`config.mk`:
```
export PLATFORM = asap7
export DESIGN_NAME = booth_mul_seq_flat
export DESIGN_NICKNAME = d
export VERILOG_FILES = /design/src/rtl/muldiv_pkg.sv /design/src/rtl/booth_mul_seq_if.sv /design/src/rtl/booth_recoder.sv /design/src/rtl/mux4to1.sv /design/src/rtl/booth_mul_seq.sv /design/src/flat_wrapper.sv
export SDC_FILE = /design/constraint.sdc
export NUM_CORES = 1
export LEC_CHECK = 0
export BUFFER_PORTS_ARGS = -buffer_cell BUFx2_ASAP7_75t_R
export CORE_MARGIN = 1.2
export CORE_UTILIZATION = 56
export CORNER = TC
export DETAILED_ROUTE_END_ITERATION = 7
export HOLD_SLACK_MARGIN = 6.0
export PLACE_DENSITY = 0.8
export SLEW_MARGIN = 20
export SYNTH_ARGS = -nofsm -noshare
export SYNTH_HDL_FRONTEND = slang
export SYNTH_HIERARCHICAL = 1
export SYNTH_MINIMUM_KEEP_SIZE = 0
export SYNTH_SLANG_ARGS = --single-unit
```
`constraint.sdc`:
```
# times in ps, capacitances in fF
create_clock -name clk -period 695 [get_ports clk]
set_input_delay 69.5 -clock clk [delete_from_list [all_inputs] [get_ports clk]]
set_output_delay 69.5 -clock clk [all_outputs]
set_load 5 [all_outputs]
```
`src/rtl/muldiv_pkg.sv`:
```
// Shared types for the ALU multiply/divide unit: FSM states and Booth digit encoding.
package muldiv_pkg;

  typedef enum logic [1:0] {
    IDLE = 2'd0,
    RUN  = 2'd1,
    DONE = 2'd2
  } mul_state_t;

  // Partial-product picker select; encoding matches the mux4to1 input order.
  typedef enum logic [1:0] {
    BOOTH_ZERO = 2'b00,
    BOOTH_A    = 2'b01,
    BOOTH_2A   = 2'b10,
    BOOTH_RSVD = 2'b11
  } booth_sel_t;

endpackage

```
`src/rtl/booth_mul_seq_if.sv`:
```
// Issue/result handshake bundle between operand issue, the Booth multiplier and the result mux.
interface booth_mul_seq_if #(
  parameter int unsigned WIDTH = 32
);

  logic             in_valid;
  logic             in_ready;
  logic [WIDTH-1:0] op_a;
  logic [WIDTH-1:0] op_b;
  logic             a_signed;
  logic             b_signed;
  logic             hi_sel;
  logic             flush;
  logic             out_valid;
  logic             out_ready;
  logic [WIDTH-1:0] result;
  logic             busy;

  modport master (
    output in_valid, op_a, op_b, a_signed, b_signed, hi_sel, flush, out_ready,
    input  in_ready, out_valid, result, busy
  );

  modport slave (
    input  in_valid, op_a, op_b, a_signed, b_signed, hi_sel, flush, out_ready,
    output in_ready, out_valid, result, busy
  );

endinterface

```
`src/rtl/booth_recoder.sv`:
```
// Radix-4 Booth recoder: {b[2i+1], b[2i], b[2i-1]} -> partial-product select and negate.
module booth_recoder
  import muldiv_pkg::*;
(
  input  logic [2:0] i_bits,
  output booth_sel_t o_sel_c,
  output logic       o_neg_c
);

  always_comb begin
    o_sel_c = BOOTH_ZERO;
    o_neg_c = 1'b0;
    case (i_bits)
      3'b001, 3'b010: o_sel_c = BOOTH_A;
      3'b011:         o_sel_c = BOOTH_2A;
      3'b100: begin
        o_sel_c = BOOTH_2A;
        o_neg_c = 1'b1;
      end
      3'b101, 3'b110: begin
        o_sel_c = BOOTH_A;
        o_neg_c = 1'b1;
      end
      default: o_sel_c = BOOTH_ZERO;
    endcase
  end

endmodule

```
`src/rtl/mux4to1.sv`:
```
// Generic 4:1 mux, used as the Booth partial-product picker.
module mux4to1 #(
  parameter int unsigned WIDTH = 8
) (
  input  logic [1:0]       i_sel,
  input  logic [WIDTH-1:0] i_a,
  input  logic [WIDTH-1:0] i_b,
  input  logic [WIDTH-1:0] i_c,
  input  logic [WIDTH-1:0] i_d,
  output logic [WIDTH-1:0] o_y_c
);

  always_comb begin
    o_y_c = i_a;
    case (i_sel)
      2'b00:   o_y_c = i_a;
      2'b01:   o_y_c = i_b;
      2'b10:   o_y_c = i_c;
      default: o_y_c = i_d;
    endcase
  end

endmodule

```
`src/rtl/booth_mul_seq.sv`:
```
// Iterative radix-4 Booth multiplier (RV32M MUL/MULH/MULHSU/MULHU), one digit per cycle.
module booth_mul_seq
  import muldiv_pkg::*;
#(
  parameter int unsigned WIDTH = 32
) (
  input logic              clk,
  input logic              rst_n,
  booth_mul_seq_if.slave   bus
);

  localparam int unsigned EXT_W = WIDTH + 2;
  localparam int unsigned ACC_W = 2 * WIDTH + 4;
  localparam int unsigned ITER  = WIDTH / 2 + 1;
  localparam int unsigned CNT_W = $clog2(ITER) + 1;

  mul_state_t         r_state;
  mul_state_t         w_state_nxt;
  logic [EXT_W-1:0]   r_a;
  logic [EXT_W:0]     r_b;
  logic [ACC_W-1:0]   r_acc;
  logic [CNT_W-1:0]   r_cnt;
  logic               r_hi;
  logic               r_in_ready;
  logic               r_out_valid;
  logic               r_busy;
  logic [WIDTH-1:0]   r_result;

  logic               w_accept;
  logic               w_last;
  booth_sel_t         w_sel;
  logic               w_neg;
  logic [EXT_W-1:0]   w_pp;
  logic [EXT_W-1:0]   w_top_sum;
  logic [ACC_W-1:0]   w_acc_sum;
  logic               w_a_sx;
  logic               w_b_sx;

  // flush takes priority over a simultaneous in_valid
  assign w_accept = bus.in_valid & r_in_ready & ~bus.flush;
  assign w_last   = (r_cnt == CNT_W'(ITER - 1));
  assign w_a_sx   = bus.a_signed & bus.op_a[WIDTH-1];
  assign w_b_sx   = bus.b_signed & bus.op_b[WIDTH-1];

  booth_recoder u_recoder (
    .i_bits  (r_b[2:0]),
    .o_sel_c (w_sel),
    .o_neg_c (w_neg)
  );

  mux4to1 #(
    .WIDTH (EXT_W)
  ) u_pp_mux (
    .i_sel (w_sel),
    .i_a   ('0),
    .i_b   (r_a),
    .i_c   ({r_a[EXT_W-2:0], 1'b0}),
    .i_d   ('0),
    .o_y_c (w_pp)
  );

  // Partial product lands on the top EXT_W bits; the running sum never exceeds 2|A| so no overflow.
  assign w_top_sum = r_acc[ACC_W-1 -: EXT_W] + (w_neg ? ~w_pp : w_pp) + EXT_W'(w_neg);
  assign w_acc_sum = {w_top_sum, r_acc[EXT_W-1:0]};

  always_comb begin
    w_state_nxt = r_state;
    if (bus.flush) begin
      w_state_nxt = IDLE;
    end else begin
      case (r_state)
        IDLE:    if (w_accept) w_state_nxt = RUN;
        RUN:     if (w_last) w_state_nxt = DONE;
        DONE:    if (r_out_valid && bus.out_ready) w_state_nxt = IDLE;
        default: w_state_nxt = IDLE;
      endcase
    end
  end

  always_ff @(posedge clk or negedge rst_n) begin
    if (!rst_n) begin
      r_state     <= IDLE;
      r_in_ready  <= 1'b1;
      r_out_valid <= 1'b0;
      r_busy      <= 1'b0;
      r_result    <= '0;
    end else begin
      r_state     <= w_state_nxt;
      r_in_ready  <= (w_state_nxt == IDLE);
      r_busy      <= (w_state_nxt != IDLE);
      // first DONE cycle captures the product; valid rises one edge later
      r_out_valid <= (r_state == DONE) && (w_state_nxt == DONE);
      if ((r_state == DONE) && !r_out_valid && !bus.flush) begin
        r_result <= r_hi ? r_acc[2*WIDTH-1 -: WIDTH] : r_acc[WIDTH-1:0];
      end
    end
  end

  always_ff @(posedge clk or negedge rst_n) begin
    if (!rst_n) begin
      r_a   <= '0;
      r_b   <= '0;
      r_acc <= '0;
      r_cnt <= '0;
      r_hi  <= 1'b0;
    end else if (w_accept) begin
      r_a   <= {w_a_sx, w_a_sx, bus.op_a};
      r_b   <= {w_b_sx, w_b_sx, bus.op_b, 1'b0};
      r_acc <= '0;
      r_cnt <= '0;
      r_hi  <= bus.hi_sel;
    end else if (r_state == RUN) begin
      r_acc <= ACC_W'($signed(w_acc_sum) >>> 2);
      r_b   <= {r_b[EXT_W], r_b[EXT_W], r_b[EXT_W:2]};
      r_cnt <= r_cnt + CNT_W'(1);
    end
  end

  assign bus.in_ready  = r_in_ready;
  assign bus.out_valid = r_out_valid;
  assign bus.busy      = r_busy;
  assign bus.result    = r_result;

endmodule
```
`src/flat_wrapper.sv`:
```
// flat-port wrapper written by rule: the top's interface ports become plain ports
module booth_mul_seq_flat import muldiv_pkg::*;
#(
  parameter int unsigned WIDTH = 32
)
  (clk, rst_n, bus_in_valid, bus_op_a, bus_op_b, bus_a_signed, bus_b_signed, bus_hi_sel, bus_flush, bus_out_ready, bus_in_ready, bus_out_valid, bus_result, bus_busy);
  booth_mul_seq_if #(.WIDTH(WIDTH)) bus_i ();
  input logic clk;
  input logic rst_n;
  input wire logic [$bits(bus_i.in_valid)-1:0] bus_in_valid;
  input wire logic [$bits(bus_i.op_a)-1:0] bus_op_a;
  input wire logic [$bits(bus_i.op_b)-1:0] bus_op_b;
  input wire logic [$bits(bus_i.a_signed)-1:0] bus_a_signed;
  input wire logic [$bits(bus_i.b_signed)-1:0] bus_b_signed;
  input wire logic [$bits(bus_i.hi_sel)-1:0] bus_hi_sel;
  input wire logic [$bits(bus_i.flush)-1:0] bus_flush;
  input wire logic [$bits(bus_i.out_ready)-1:0] bus_out_ready;
  output wire logic [$bits(bus_i.in_ready)-1:0] bus_in_ready;
  output wire logic [$bits(bus_i.out_valid)-1:0] bus_out_valid;
  output wire logic [$bits(bus_i.result)-1:0] bus_result;
  output wire logic [$bits(bus_i.busy)-1:0] bus_busy;
  assign bus_i.in_valid = bus_in_valid;
  assign bus_i.op_a = bus_op_a;
  assign bus_i.op_b = bus_op_b;
  assign bus_i.a_signed = bus_a_signed;
  assign bus_i.b_signed = bus_b_signed;
  assign bus_i.hi_sel = bus_hi_sel;
  assign bus_i.flush = bus_flush;
  assign bus_i.out_ready = bus_out_ready;
  assign bus_in_ready = bus_i.in_ready;
  assign bus_out_valid = bus_i.out_valid;
  assign bus_result = bus_i.result;
  assign bus_busy = bus_i.busy;
  booth_mul_seq #(.WIDTH(WIDTH)) u_core (.clk(clk), .rst_n(rst_n), .bus(bus_i));
endmodule
```
* After elaboration in Yosys (flattened, before gate mapping)
Cells that the tools add are included.
** Word-level totals
- Input bits :: 72
- Flip-flop bits (word level) :: 180
** Operators by class
- Add/subtract/negate cells :: 3
- Muxes and demuxes :: 16
- Eq/ne operators :: 12
- Bitwise operators :: 6
- Reductions and logical operators :: 13
** Operators with widths (number)
- $mux 68 :: 2
- $mux 34 :: 2
- $pmux 34 s2 :: 1
- $mux 35 :: 1
- $add 34x1->34 :: 1
- $add 34x34->34 :: 1
- $not 34->34 :: 1
- $mux 32 :: 1
- $mux 6 :: 2
- $eq 3x3->1 const B :: 3
- $mux 2 :: 4
- $add 6x1->6 const B :: 1
- $eq 2x2->1 const B :: 3
- $eq 3x2->1 const B :: 2
- $eq 6x5->1 const B :: 1
- $pmux 2 s3 :: 1
- $and 1x1->1 :: 4
- $eq 2x1->1 const B :: 2
- $logic_and 1x1->1 :: 4
- $logic_not 2->1 :: 2
- $pmux 2 s2 :: 1
- $reduce_bool 2->1 :: 2
- $reduce_or 4->1 :: 1
- $eq 3x1->1 const B :: 1
- 5 further kinds :: 6

* Logic depth before layout (Yosys ltp)
- Depth in word-level cells :: 11
- Depth in mapped cells :: 20
- Depth with buffers taken out :: 20

* Modules after synthesis
The synthesis kept the hierarchy.
** Modules (own cells, without submodules)
- booth_mul_seq :: cells an instance 1345, area an instance 179.669 µm², instances 1
- mux4to1 :: cells an instance 260, area an instance 24.903 µm², instances 1
- booth_recoder :: cells an instance 6, area an instance 0.598 µm², instances 1

* Least setup slack after synthesis
No wires, ideal clock.
- Path type :: register to register
- Start point :: register u_core.r_b[0]
- End point :: register u_core.r_acc[64]
- Stages on the path, launching flop included :: 21
- Setup slack :: 15.0 ps
- Period minus slack after synthesis :: 680.0 ps
- Data arrival time :: 671.6 ps
- Setup time :: 8.4 ps
- Cells stage by stage :: DFFASRHQNx1 > INVx1 > NAND2x1 > AND2x2 > BUFx6f > BUFx3 > BUFx3 > BUFx2 > BUFx2 > XOR2x2 > FAx1 > INVx1 > AND3x1 > OR5x1 > OA211x2 > AO221x2 > AO221x1 > AO221x1 > AO221x1 > XNOR2x1 > OA21x2
** On the way
- Elaborated cells on any way between the ends :: 20
** RTL lines
- from (decl) :: line booth_mul_seq.sv:20 : logic [EXT_W:0] r_b;
- from (signal assigned) :: line booth_mul_seq.sv:108 : r_b <= {w_b_sx, w_b_sx, bus.op_b, 1'b0};
- from (signal assigned) :: line booth_mul_seq.sv:114 : r_b <= {r_b[EXT_W], r_b[EXT_W], r_b[EXT_W:2]};
- $eq 3x3->1 :: line booth_recoder.sv:13 : case (i_bits)
- $reduce_or 3->1 (no line) *
- $mux 1 * :: line booth_recoder.sv:13
- via u_core.w_neg :: line booth_mul_seq.sv:32 : logic w_neg;
- $mux 34 :: line booth_mul_seq.sv:63 : assign w_top_sum = r_acc[ACC_W-1 -: EXT_W] + (w_neg ? ~w_pp : w_pp) + EXT_W'(w_neg);
- $add 34x34->34 :: line booth_mul_seq.sv:63
- $add 34x1->34 * :: line booth_mul_seq.sv:63
- $mux 68 * :: line booth_mul_seq.sv:112 : end else if (r_state == RUN) begin
- $mux 68 * :: line booth_mul_seq.sv:106 : end else if (w_accept) begin
- to (signal assigned) :: line booth_mul_seq.sv:113 : r_acc <= ACC_W'($signed(w_acc_sum) >>> 2);
- to (decl) :: line booth_mul_seq.sv:21 : logic [ACC_W-1:0] r_acc;
Mark *: on every way through the listed nets, which the timed path passes. The rest lies on a longest branch. The select of a mux whose other input is x is not followed.
A chain may end at the register's enable or synchronous reset.

* Worst setup path after layout
- Start point :: register u_core.r_b[2]
- End point :: register u_core.r_acc[64]
** On the way
- Word-level cells in the longest chain between the ends :: 11
- Elaborated cells on any way between the ends :: 20
** RTL lines
- $eq 3x3->1 (tied with other cells) :: line booth_recoder.sv:13
- $reduce_or 4->1 (no line) or $reduce_or 2->1 (tied branches)
- $pmux 2 s2 * :: line booth_recoder.sv:13
- via u_core.w_sel[1] :: line booth_mul_seq.sv:31 : booth_sel_t w_sel;
- $eq 2x1->1 or $eq 2x2->1 (tied branches) :: line mux4to1.sv:15 : case (i_sel)
- $pmux 34 s2 * :: line mux4to1.sv:15
- via u_core.w_pp[0] :: line booth_mul_seq.sv:33 : logic [EXT_W-1:0] w_pp;
- $not 34->34 :: line booth_mul_seq.sv:63
- $mux 34 * :: line booth_mul_seq.sv:63
- $add 34x34->34 * :: line booth_mul_seq.sv:63
- $add 34x1->34 * :: line booth_mul_seq.sv:63
- $mux 68 * :: line booth_mul_seq.sv:112
- $mux 68 * :: line booth_mul_seq.sv:106
Marks and branches as above.

==> flow_summary.toml <==
[status]
outcome = "finished clean"

[synth]
ys_warn_count = 35
synthArstFlopShare_pct = 100
ys_ff_latch = 178
avgSynthCellArea_um2 = 0.127
ys.flop_type = "DFFASRHQNx1"
synth_top_area_share_pct = 32.9
yosysSeqAreaShare_pct = 32.9
syn_area_um2 = 205
synth_area_leaders = "DFFASRHQNx1 33%, OA211x2 9.9%, NAND2x1 7.8%, AO21x1 7.7%, XNOR2x2 5.4%"
yosysTopAreaCell = "DFFASRHQNx1"
ys_types = 45
synth_cells = 1611

[sta]
clock_skew_ps = 6.19
report.final.setup_viol = 0
slew_violations = 0
worstMarginPinSlew_ps = 251
slew_headroom_pct = 21.5
hold_viol_final = 0
grt_setup_unrepaired = "false"
fmax_mhz = 1530
finalCriticalPeriod_ps = 654
setup_tns_ps = 0
fin_crit_sh_pct = 94.1

[routing]
drc = 0
final_antenna_net_count = 0
vias = 14946
wl_um = 4160
drt-pass1-iter-count = 5
drtIter0Drc = 389
vias_per_cell = 7.22
routedWlPerCell_um = 2.01

[critical_path]
crit_arrival_ps = 723
critPathTopFamily = "compound AO/OA/AOI/OAI gates"
crit_buf_inv = 5
cp_max_fo = 8
worstSetupEndpointType = "flip-flop"
slowest_delay_ps = 57
cp.required_ps = 764
crit_path_cell_trace = "INVx1, INVx2, OR3x1, OAI21x1, INVx2, OA211x2, NOR2x2, INVx1, AO21x1, FAx1, INVx1, AND3x1, OR5x1, OA211x2, AO221x2, AO221x1, AO221x1, AO221x1, XNOR2x1, OA21x2"
path_class = "flip-flop to flip-flop"
critPathSlowestCell = "DFFASRHQNx1"
start_kind = "flip-flop"

[grt]
grt.overflow.total = 0
grt_pass1_vias = 13251
grt_pass1_wl_um = 6610
grt_max_degree = 131
grt_usage_pct = 11.0

[clock_tree]
ctsLongestPathBuffers = 2
cts_sinks = 178
cts_buffers = 17
cts_tree = "done"
cts_root_buf = "BUFx4"
htreeDepth = 4
clkSlewWorstSetupHoldPaths_ps = 18
cts_resized = 0
clkLatencyLatePin_ps = 89

[place]
place_inst = 2003
gp_congestion = 0.576
hpwlAfterDp_um = 3000
numPortBuffers = 106

[layout]
most-common-layout-cells = "233 x INVx1, 184 x NAND2x1, 180 x AO21x1"
nets = 1991
area_growth_pct = 11.0
layout_commonest_cell = "INVx1"
fin_cells = 2071
drive_above_1_share_pct = 35.8
diodes = 0

[floorplan]
die_area_um2 = 464
start_util_pct = 56.9
std_cell_rows = 70
die_w_um = 21.5
die_h_um = 21.5
core_area_um2 = 360
num_io_pins = 107

[power]
totalPowerFinal_uw = 2510
power_density_nw_per_um2 = 11000
irDropWorstVdd_mv = 4.57
p_leak_uw = 0.156

[flow_run]
drv_cap = 0

[worst_hold_path]
hp-class = "primary input to flip-flop"
## per-stage QoR
step	worst slack (ps)	util, %	hold slack (ps)	area [µm²]
4_1_cts	43.7	63.2	6.63	228
6_report	41.0	63.2	13.0	228
2_1_floorplan	15.0	-	42.8	216
3_3_place_gp	57.3	60.9	66.0	219
3_5_place_dp	47.8	60.9	66.2	219
5_1_grt	21.9	63.2	6.37	228
## path summary, 6_finish.rpt
path	startpoint	end	slack [ps]	cells past startpoint
setup / recovery	u_core/r_b[2]$_DFFE_PN0P_	u_core/r_acc[64]$_DFFE_PN0P_	41	20
hold / removal	bus_a_signed	u_core/r_a[32]$_DFFE_PN0P_	13	3
setup reg to reg	u_core/r_b[2]$_DFFE_PN0P_	u_core/r_acc[64]$_DFFE_PN0P_	41	20
hold reg to reg	u_core/r_acc[35]$_DFFE_PN0P_	u_core/r_acc[35]$_DFFE_PN0P_	67	1
max in group asynchronous	rst_n	u_core/r_b[19]$_DFFE_PN0P_	535	4
min in group asynchronous	rst_n	u_core/r_acc[64]$_DFFE_PN0P_	18	3
## cells by family after synthesis
family / after synthesis / synth area share, %
compound gates: 488 / 26.4
xor+xnor: 108 / 8.46
fa+ha+maj: 15 / 0.995
buf+inv: 351 / 10.0
flops: 178 / 32.9
other cells: 2 / 0.0426
simple gates: 469 / 21.2
## cell usage after synthesis, drive strengths merged, types with 2 or more instances
| library cell | n |
|---|---|
| BUF | 115 |
| AO31 | 3 |
| OA31 | 12 |
| OR3 | 29 |
| OA211 | 175 |
| AO221 | 12 |
| OAI22 | 13 |
| NAND2 | 184 |
| AO21 | 181 |
| XNOR2 | 72 |
| OA21 | 58 |
| OA22 | 4 |
| AOI21 | 2 |
| OAI21 | 7 |
| NOR3 | 2 |
| AND3 | 44 |
| DFFASRHQN | 178 |
| AO22 | 2 |
| NOR2 | 107 |
| AND4 | 9 |
| AOI211 | 13 |
| AND2 | 77 |
| INV | 236 |
| MAJ | 14 |
| OR2 | 14 |
| XOR2 | 36 |
| AO32 | 3 |
## power by group
| group | internal [µW] | leakage (µW) | switching, µW |
|---|---|---|---|
| combinational | 937 | 0.117 | 874 |
| clock | 125 | 0.00744 | 132 |
| sequential | 369 | 0.0317 | 73.5 |
| total | 1430 | 0.156 | 1080 |
## state kept, by name, summed over array words and instances (netlist names)
name	flops
u_core/bus.busy	1
u_core/bus.in_ready	1
u_core/bus.out_valid	1
u_core/bus.result	32
u_core/r_a	33
u_core/r_acc	66
u_core/r_b	35
u_core/r_cnt	6
u_core/r_hi	1
u_core/r_state	2
## timing repair
action,CTS,global route
setup buffers,0,0
hold buffers,35,1
hold endpoints to repair,79,3
## area by class of cell
| class | instances | area, µm² |
|---|---|---|
| Sequential cell | 178 | 67.5 |
| Clock inverter | 12 | 2.01 |
| Tap cell | 140 | 4.08 |
| Multi-Input combinational cell | 1080 | 117 |
| Fill cell | 1910 | 132 |
| Inverter | 236 | 10.4 |
| Timing Repair Buffer | 158 | 12.1 |
| Tie cell | 247 | 10.8 |
| Clock buffer | 20 | 3.82 |
## layer usage
metal / wire length (µm) / track usage, % / up-vias
M1: - / - / 5708
M2: 1540 / 26.9 / 8223
M3: 2060 / 21.8 / 930
M4: 463 / 2.41 / 85
M5: 99 / 2.45 / 0
M7: 0 / 0 / -
M6: 0 / 0 / 0
## worst register-to-register path, delay by kind of cell (launching register included)
kind,cells,stage delay (ps)
XOR/XNOR,1,13
AO/OA/AOI/OAI,9,316
buffers and inverters,5,91
AND/OR/NAND/NOR,4,114
flip-flops,1,57
adder cells (fa/ha/maj),1,45
Power figures use the tool's default switching activity.
